===== src/rtl/rv_rr_arb.sv =====
// rv_rr_arb: packet-aware round-robin arbiter feeding one registered valid-ready output
// Ports:
//   clk, rst_n                     clock (rising edge), asynchronous active-low reset
//   datain_val/datain_last [N]     per-requester valid and end-of-packet flag
//   datain [N*wd]                  requester i data at [i*wd +: wd]
//   datain_rdy [N]                 per-requester ready, one-hot or zero
//   dataout_val/dataout_rdy        registered output handshake
//   dataout/dataout_id/dataout_last registered beat, source index, end-of-packet
module rv_rr_arb #(
    parameter int wd  = 4,
    parameter int N   = 4,
    parameter int IDW = 2
) (
    input  logic              clk,
    input  logic              rst_n,
    input  logic [N-1:0]      datain_val,
    output logic [N-1:0]      datain_rdy,
    input  logic [N*wd-1:0]   datain,
    input  logic [N-1:0]      datain_last,
    output logic              dataout_val,
    input  logic              dataout_rdy,
    output logic [wd-1:0]     dataout,
    output logic [IDW-1:0]    dataout_id,
    output logic              dataout_last
);
    typedef enum logic {IDLE, LOCKED} state_t;
    state_t         state, state_d;
    logic [IDW-1:0] owner, owner_d, rr_ptr, rr_ptr_d, g;
    logic           gv, ld, accept, sel_last;
    logic [wd-1:0]  sel_data;
    assign ld = !dataout_val || dataout_rdy;
    // Scan downward so the requester closest to rr_ptr is the last, and winning, assignment.
    always_comb begin
        gv = 1'b0;
        g  = '0;
        if (state == LOCKED) begin
            gv = 1'b1;
            g  = owner;
        end else begin
            for (int k = N - 1; k >= 0; k--) begin
                if (datain_val[(int'(rr_ptr) + k) % N]) begin
                    gv = 1'b1;
                    g  = IDW'((int'(rr_ptr) + k) % N);
                end
            end
        end
    end
    assign datain_rdy = (ld && gv) ? N'(1) << g : '0;
    assign accept     = |(datain_val & datain_rdy);
    assign sel_data   = datain[int'(g)*wd +: wd];
    assign sel_last   = datain_last[int'(g)];
    // While LOCKED, g equals owner, so one last-beat branch releases both states.
    always_comb begin
        state_d  = state;
        owner_d  = owner;
        rr_ptr_d = rr_ptr;
        if (accept) begin
            if (state == IDLE && !sel_last) begin
                state_d = LOCKED;
                owner_d = g;
            end else if (sel_last) begin
                state_d  = IDLE;
                rr_ptr_d = IDW'((int'(g) + 1) % N);
            end
        end
    end
    always_ff @(posedge clk or negedge rst_n) begin
        if (!rst_n) begin
            state        <= IDLE;
            owner        <= '0;
            rr_ptr       <= '0;
            dataout_val  <= 1'b0;
            dataout      <= '0;
            dataout_id   <= '0;
            dataout_last <= 1'b0;
        end else begin
            state  <= state_d;
            owner  <= owner_d;
            rr_ptr <= rr_ptr_d;
            if (ld) begin
                dataout_val <= accept;
                if (accept) begin
                    dataout      <= sel_data;
                    dataout_id   <= g;
                    dataout_last <= sel_last;
                end
            end
        end
    end
endmodule


===== config.mk =====
export PLATFORM = ihp-sg13g2
export DESIGN_NAME = rv_rr_arb
export DESIGN_NICKNAME = d
export VERILOG_FILES = /design/src/rtl/rv_rr_arb.sv
export SDC_FILE = /design/constraint.sdc
export NUM_CORES = 1
export LEC_CHECK = 0
export BUFFER_PORTS_ARGS = -buffer_cell sg13g2_buf_4
export CAP_MARGIN = 20
export CORE_AREA = 24 24 87 90
export CTS_CLUSTER_DIAMETER = 40
export CTS_CLUSTER_SIZE = 4
export DETAILED_ROUTE_END_ITERATION = 8
export DIE_AREA = 0 0 111 114
export GPL_ROUTABILITY_DRIVEN = 0
export HOLD_SLACK_MARGIN = 0.12
export PLACE_DENSITY = 0.82
export SLEW_MARGIN = 10
export SYNTH_ARGS = -nofsm -noshare
export SYNTH_HDL_FRONTEND = slang
export SYNTH_SLANG_ARGS = --single-unit

===== constraint.sdc =====
create_clock -name clk -period 2.7 [get_ports clk]
set_input_delay 0.27 -clock clk [delete_from_list [all_inputs] [get_ports clk]]
set_output_delay 0.27 -clock clk [all_outputs]
set_load 0.01 [all_outputs]

==> results_dict.tcl, run 1 <==
set metrics [dict create \
    p_sw_mw 0.334 \
    final_cell_mix "buf_4 (38), dfrbpq_1 (13), mux2_1 (12), a21oi_1 (8), nor2_1 (8)" \
    clock_skew_ps 3.39 \
    synth_cell_type_count 22 \
    antenna_cells 0 \
    status "completed" \
    cp_top_family "buffers and inverters" \
    slew_headroom_pct 89.6 \
    dieArea_mm2 0.0127 \
    postCtsSetupBuffers 0 \
    cp_max_fo 8 \
    dr_total_vias 808 \
    cts_htree_levels 1 \
    insertion_delay_ps 180 \
    yosysWarnings 1 \
    final_common_cell "buf_4" \
    wl_um 4050 \
    dp_hpwl_um 3510 \
    p_leak_nw 118 \
    reg2reg_from "rr_ptr[1]" \
    swShare_pct 30.3 \
    hold_viol 0 \
    seqPwrFrac_pct 39.6 \
    r2r_end "rr_ptr[0]" \
    clockBufferDepth 2 \
    antenna_found_initial 0 \
    drt_iter0_drc 59 \
    chipWidth_um 111 \
    rows 16 \
    finalCritPeriodShare_pct 65.1 \
    ys_ff_latch 13 \
    synth-compound-area-share_pct 9.78 \
    worstPathArrival_ps 1820 \
    power_density_mw_per_mm2 502 \
    drive_above_1_share_pct 35.8 \
    path_cells "nand2b_1 -> o21ai_1 -> o21ai_1 -> o21ai_1 -> buf_1 -> buf_1 -> nand3b_1 -> a21oi_1 -> mux2_1" \
    grt_max_degree 9 \
    drv_slew 0 \
    post_cts_resized 0 \
    ys.flop_type "dfrbpq_1" \
    hold_path.class "in2async" \
    grt_pass1_wl_um 6200 \
    taps 0 \
    ant_nets 0 \
    synth_nets 118 \
    reg2reg_setup_slack_ps 940 \
    vias_per_cell 6.03 \
    area_growth_syn_to_layout_pct 31.8 \
    synthesis.area_mm2 0.00167 \
    grtUsageTotal_pct 4.70 \
    synth.largest_area_cell "dfrbpq_1" \
    synth_comb_area_leader "multiplexers" \
    core_mm2 0.00380 \
    start_util_pct 43.9 \
    cts_hold_buf 0 \
    place.port_buffers 38 \
    crit_path_top_delay_cell "dfrbpq_1" \
    syn_area_per_cell_um2 18.3 \
    clockRootBuffer "buf_2" \
    post_drt_wl_per_cell_um 30.2 \
    synth_xor_area_share_pct 0.870 \
    cts_tree "built" \
    cp-start-kind "flop" \
    first_pass_iters 4 \
    rr_worst_depth 9 \
    yosys.area.top_type_share_pct 38.2 \
    peakVddDrop_mv 3.54 \
    cp_slowest_stage_delay_ps 270 \
    yosys.area_share.simple_pct 17.0 \
    worst_path_most_repeated_cell "o21ai_1" \
    die_h_um 114 \
    drv_fanout 0 \
    clock.fmax_mhz 569 \
    nets 162 \
    clk_pin_slew_ps 70 \
    synthCells 91 \
    io_pins 39 \
    worstMarginPinSlew_ps 260 \
    setup_viol 0 \
    critPathKind "reg2reg" \
    internal_power_mw 0.770 \
    pwr-share-comb_pct 54.7 \
    worst-path-buf-inv 2 \
    rsz0062_at_grt "false" \
    cap_violations 0 \
    grt_pass1_vias 903 \
    final_core_util_pct 57.9 \
    cts_buffers 3 \
    drc 0 \
    endpoint_kind "flop" \
    synthTopCellsByArea "dfrbpq_1 (38%), mux2_1 (13%), mux4_1 (11%)" \
    tns_ps 0 \
    crit_required_ps 2760 \
    clockPowerShare_pct 5.7 \
    yosysSeqAreaShare_pct 38.2 \
    muxShareOfSynthArea_pct 26.8 \
    period_minus_slack_ps 1760 \
    grt.overflow.total 0 \
    cts_sinks 13 \
]
[worst max path at each step]
stage	start	to	slack [ps]	cells after the start
floorplan	datain_val[3]	owner[0]	1220	8
global placement	datain_val[3]	rr_ptr[0]	910	10
detailed placement	datain_val[3]	rr_ptr[0]	870	10
CTS	rr_ptr[1]	rr_ptr[0]	940	9
global route	rr_ptr[1]	owner[0]	810	8
finish	rr_ptr[1]	rr_ptr[0]	940	9
[power by group through the flow]
stage / sequential, mW / combinational, mW / clock, mW
after floorplan: 0.438 / 0.460 / 0
after global placement: 0.441 / 0.595 / 0
after detailed placement: 0.440 / 0.615 / 0
after CTS: 0.439 / 0.612 / 0.0633
after global routing: 0.447 / 0.656 / 0.0717
final: 0.437 / 0.605 / 0.0628
[cells by family (layout without fill, tap and decap cells)]
group / Yosys count / after routing
mux: 19 / 19
compound gates: 17 / 17
flops: 13 / 13
buf+inv: 10 / 53
xor+xnor: 1 / 1
simple gates: 31 / 31
[Yosys cell counts, types with 2 or more instances]
library cell and n:
buf_4 3, or2_2 2, mux4_1 5, nand2_1 5, o21ai_1 7, nand3b_1 2
inv_1 5, nand2b_1 6, mux2_1 12, mux2_2 2, nand3_1 3, dfrbpq_1 13
nor2b_1 3, nor2_1 8, a21oi_1 8
[per-stage QoR]
| step | power [mW] | hold slack (ps) | setup slack [ps] | cells | instance area [µm²] |
|---|---|---|---|---|---|
| floorplan | 0.898 | 295 | 1220 | 91 | 1670 |
| global placement | 1.04 | 298 | 906 | 130 | 2170 |
| detailed placement | 1.05 | 307 | 875 | 130 | 2170 |
| CTS | 1.11 | 310 | 943 | 134 | 2200 |
| global route | 1.18 | 288 | 808 | 134 | 2200 |
| finish | 1.11 | 310 | 943 | 134 | 2200 |
[final cells by class]
| cell class | instances | area, µm² |
|---|---|---|
| multi-input cells | 68 | 909 |
| flip-flops and latches | 13 | 637 |
| clock buffers | 3 | 27.2 |
| fillers | 204 | 1600 |
| clock inverters | 1 | 5.44 |
| inverters | 6 | 34.5 |
| repair buffers | 43 | 588 |
[sequential cells by signal, summed over array words and instances (netlist names)]
name	count
rr_ptr	2
dataout	4
dataout_id	2
state	1
dataout_last	1
dataout_val	1
owner	2
[per-layer routing]
metal	GRT usage [%]	vias to the layer above	wire length, µm
Metal3	7.45	10	1830
Metal4	0	0	42
Metal1	-	422	-
Metal5	0	-	0
Metal2	12.0	376	2180
Power figures use the tool's default switching activity.
==> inputs of run 2 (changes only) <==
Clock period 2.7 ns to 1.7 ns, I/O delays scaled along.
==> results_dict.tcl, run 2 (synthesis results as in run 1) <==
set metrics [dict create \
    drt_iter0_drc 58 \
    drv_slew 0 \
    clock.fmax_mhz 643 \
    antenna_cells 0 \
    cp_max_fo 7 \
    insertion_delay_ps 170 \
    grtUsagemetal2_pct 12.7 \
    final_common_cell "buf_4" \
    power_density_mw_per_mm2 803 \
    route.metal4.wl_um 55 \
    chipWidth_um 111 \
    dieArea_mm2 0.0127 \
    first_pass_iters 4 \
    antenna_found_initial 0 \
    largest_reg_flops 4 \
    io_pins 39 \
    cts_htree_levels 1 \
    critPathKind "reg2reg" \
    rsz0062_at_grt "false" \
    cp-start-kind "flop" \
    drc 0 \
    grt_max_degree 8 \
    slew_headroom_pct 88.1 \
    final_cell_mix "buf_4 (38), mux2_1 (12), dfrbpq_1 (12), nor2_1 (8)" \
    clockRootBuffer "buf_2" \
    fin_cells 138 \
    wl_metal2_um 2340 \
    p_total_mw 1.80 \
    cap_violations 0 \
    rr_worst_depth 8 \
    cts_sinks 13 \
    die_h_um 114 \
    period_minus_slack_ps 1560 \
    clockBufferDepth 2 \
    core_mm2 0.00380 \
    largest_register "dataout" \
    n_fill_cell 206 \
    area_growth_syn_to_layout_pct 34.2 \
    rows 16 \
    cts_buffers 3 \
    vias_per_cell 5.68 \
    crit_required_ps 1760 \
    metal3WireLength_um 1710 \
    dr_total_vias 784 \
    p_leak_nw 115 \
    hold_path.class "in2async" \
    dp_hpwl_um 3610 \
    ant_nets 0 \
    place_inst 132 \
    cp_slowest_stage_delay_ps 300 \
    setup_viol 0 \
    grt_pass1_vias 899 \
    endpoint_kind "flop" \
    clock_skew_ps 3.02 \
    path_cells "nand2b_1 -> o21ai_1 -> o21ai_1 -> o21ai_1 -> buf_1 -> mux4_1 -> nor4_2 -> mux2_1" \
    grt_pass1_wl_um 6360 \
    reg2reg_from "rr_ptr[1]" \
    crit_path_top_delay_cell "mux4_1" \
    cts_hold_buf 0 \
    hold_viol 0 \
    grt-busiest-layer "Metal2" \
    grt.overflow.total 0 \
    use_metal4_pct 0 \
    r2r_end "owner[0]" \
    worstPathArrival_ps 1620 \
    drv_fanout 0 \
    crit_start "rr_ptr[1]" \
    reg2reg_setup_slack_ps 140 \
    status "completed" \
    finalCritPeriodShare_pct 91.5 \
    tns_ps 0 \
    nets 166 \
    start_util_pct 43.9 \
    wl_um 4110 \
    peakVddDrop_mv 2.50 \
    grtUsageTotal_pct 4.72 \
    place.port_buffers 38 \
    clk_pin_slew_ps 70 \
    worst_path_most_repeated_cell "o21ai_1" \
    drive_above_1_share_pct 37.7 \
    holdWs_ps 201 \
    taps 0 \
    post_drt_wl_per_cell_um 29.7 \
    endpoint "owner[0]" \
    cts_tree "built" \
    worstMarginPinSlew_ps 299 \
    grtUsagemetal3_pct 6.96 \
]
## run 2: critical path: cells and delay by family, from the launching register on
kind	cells	cell delay, ps
mux	2	500
compound gates	3	310
simple gates	2	280
flops	1	240
buf+inv	1	120
## run 2: area by class of cell
cell class              count  area [µm²]  area share (%)
clock buffers               3        27.2            1.21
clock inverters             1        5.44           0.243
inverters                   6        34.5            1.54
multi-input cells          68         914            40.8
flip-flops and latches     13         639            28.5
repair buffers             47         621            27.7
## run 2: how the worst min path moves through the flow
stage,startpoint,slack [ps],cells after the start,to
final,rst_n,200,1,dataout[2]
after global routing,rst_n,190,1,dataout[2]
after CTS,rst_n,200,1,dataout[2]
after detailed placement,dataout_id[1],300,2,dataout_id[1]
after global placement,dataout_id[0],290,2,dataout_id[0]
after floorplan,rst_n,270,0,dataout[0]
## run 2: stage by stage
step	instance area [µm²]	util, %	setup WS, ps
after floorplan	1670	-	287
after global placement	2180	57.4	121
after detailed placement	2180	57.4	52.2
after CTS	2230	58.6	61.2
after global routing	2240	58.9	47.7
final	2240	58.9	144
## run 2: power by group
group	total, mW	switching, mW	internal (mW)
Clock	0.0973	0.0600	0.0372
Combinational	1.01	0.416	0.592
Sequential	0.694	0.0735	0.620
## run 2: routing by layer
metal	vias up	part of all wire, %
Metal1	431	-
Metal4	0	1.3
Metal2	343	57
Metal3	10	42
Metal5	-	0
## run 2: repair_timing
action,4_1_cts,5_1_grt
setup buffers,2,0
resized for setup,0,4
setup endpoints to repair,4,6
gates cloned,0,0
pin swaps,2,0
==> inputs of run 3 (changes only) <==
==> constraint.sdc (replaced) <==
create_clock -name clk -period 1.7 [get_ports clk]
set_input_delay 0.34 -clock clk [delete_from_list [all_inputs] [get_ports clk]]
set_output_delay 0.34 -clock clk [all_outputs]
set_load 0.01 [all_outputs]
==> results_dict.tcl, run 3 (synthesis results as in run 1) <==
set metrics [dict create \
    endpoint_kind "primary output" \
    hold_viol 0 \
    io_pins 39 \
    slew_headroom_pct 90.2 \
    period_minus_slack_ps 1640 \
    area_growth_syn_to_layout_pct 39.8 \
    tns_ps 0 \
    min_to "dataout_id[1]" \
    reg2reg_from "rr_ptr[1]" \
    cts_buffers 3 \
    die_h_um 114 \
    p_leak_nw 111 \
    cts_hold_buf 0 \
    wl_um 4220 \
    clock.fmax_mhz 612 \
    place_ws_ps -37.2 \
    r2r_end "dataout_last" \
    grt_max_degree 9 \
    critPathKind "in2out" \
    nets 172 \
    final_common_cell "buf_4" \
    chipWidth_um 111 \
    rr_worst_depth 12 \
    cp-start-kind "input port" \
    worst-path-buf-inv 4 \
    final_cell_mix "buf_4 (39), mux2_1 (12), dfrbpq_1 (12), buf_1 (9), a21oi_1 (8)" \
    setup_viol 0 \
    power_density_mw_per_mm2 818 \
    insertion_delay_ps 170 \
    seqPwrFrac_pct 36.6 \
    cp_top_family "buffers and inverters" \
    ant_nets 0 \
    swShare_pct 30.0 \
    taps 0 \
    clock_skew_ps 2.20 \
    n_fill_cell 199 \
    dieArea_mm2 0.0127 \
    finalCritPeriodShare_pct 96.2 \
    setup_slack_ps 65.0 \
    start_util_pct 43.9 \
    core_mm2 0.00380 \
    crit_cells 9 \
    clockBufferDepth 2 \
    drv_fanout 0 \
    internal_power_mw 1.34 \
    holdWs_ps 315 \
    grt_pass1_wl_um 6330 \
    drc 0 \
    place.port_buffers 38 \
    placed_cell_area_mm2 0.00221 \
    cap_violations 0 \
    post_drt_wl_per_cell_um 29.3 \
    hold_depth 2 \
    pwr-share-comb_pct 58.4 \
    rows 16 \
    dp_hpwl_um 3580 \
    clk_pin_slew_ps 70 \
    worstMarginPinSlew_ps 245 \
    drt_iter0_drc 29 \
    antenna_found_initial 0 \
    cts_tree "built" \
    crit_required_ps 1360 \
    p_sw_mw 0.573 \
    drive_above_1_share_pct 40.3 \
    status "completed" \
    clockRootBuffer "buf_2" \
    hold_path.class "reg2reg" \
    path_cells "buf_4 -> nand2b_1 -> a221oi_1 -> o21ai_1 -> buf_8 -> buf_8 -> nand2b_1 -> nor2_1 -> buf_4" \
    cp_max_fo 7 \
    hp-start "dataout_id[1]" \
    cp_slowest_stage_delay_ps 170 \
    largest_reg_flops 4 \
    clockPowerShare_pct 5.0 \
    peakVddDrop_mv 3.00 \
    largest_register "dataout" \
    grt_pass1_vias 907 \
    first_pass_iters 4 \
    dr_total_vias 848 \
    cts_htree_levels 1 \
    grt.overflow.total 0 \
    crit_path_top_delay_cell "a221oi_1" \
    vias_per_cell 5.89 \
    fin_area_mm2 0.00233 \
    grtUsageTotal_pct 4.68 \
    drv_slew 0 \
    antenna_cells 0 \
    cts_sinks 13 \
    worstPathArrival_ps 1300 \
    reg2reg_setup_slack_ps 110 \
]
-- run 3: cell types whose count changed in the layout (fill, tap and decap cells not counted) --
cell and delta:
a21oi_2 -1, buf_4 +1, buf_2 +1, nand2_1 -1
buf_1 +2, nor2_1 -1, inv_1 -1, a21oi_1 +1
nor2_2 +1, buf_8 +2, inv_4 +1, nand2_2 +1
-- run 3: repair_timing --
| action | in CTS | in global routing |
|---|---|---|
| setup buffers | 1 | 6 |
| pin swaps | 1 | 3 |
| endpoints found under the setup margin | 4 | 6 |
| resized for setup | 1 | 8 |
-- run 3: how the worst max path moves through the flow --
stage | startpoint | to | slack (ps)
global placement | datain_val[3] | dataout_last | 40
finish | datain_val[3] | datain_rdy[1] | 60
detailed placement | datain_val[3] | dataout_last | -40
global route | rr_ptr[1] | datain_rdy[3] | -30
floorplan | datain_val[3] | owner[0] | 150
CTS | rr_ptr[1] | datain_rdy[0] | 10
-- run 3: tightest hold or removal path, stage by stage, from the launching register on --
cell and delay, ps:
dfrbpq_1 200, o21ai_1 40, o21ai_1 40
-- run 3: layer usage --
metal / routed length (µm) / up-vias / track usage, %
Metal5: 0 / - / 0
Metal4: 108 / 0 / 0
Metal3: 1770 / 27 / 6.82
Metal2: 2340 / 378 / 12.7
Metal1: - / 443 / -
-- run 3: power by group through the flow --
stage | combinational, mW | sequential (mW) | clock [mW]
finish | 1.12 | 0.698 | 0.0948
floorplan | 0.731 | 0.695 | 0
CTS | 1.03 | 0.698 | 0.0966
global route | 1.20 | 0.713 | 0.106
detailed placement | 1.03 | 0.697 | 0
global placement | 0.987 | 0.700 | 0
-- run 3: area by class of cell --
type                       instances  area (µm²)  area share (%)
sequential                        13         639            27.4
clock buffer                       3        27.2            1.17
clock inverter                     1        5.44           0.233
inverter                           6        39.9            1.71
timing repair buffer              53         706            30.2
multi-input combinational         68         916            39.3
-- run 3: metrics by stage --
stage          util, %  std cells  power [mW]
6_report          61.4        144        1.91
5_1_grt           61.4        144        2.02
4_1_cts           59.2        138        1.82
3_5_place_dp      58.1        133        1.72
3_3_place_gp      58.1        133        1.69
2_1_floorplan        -         91        1.43
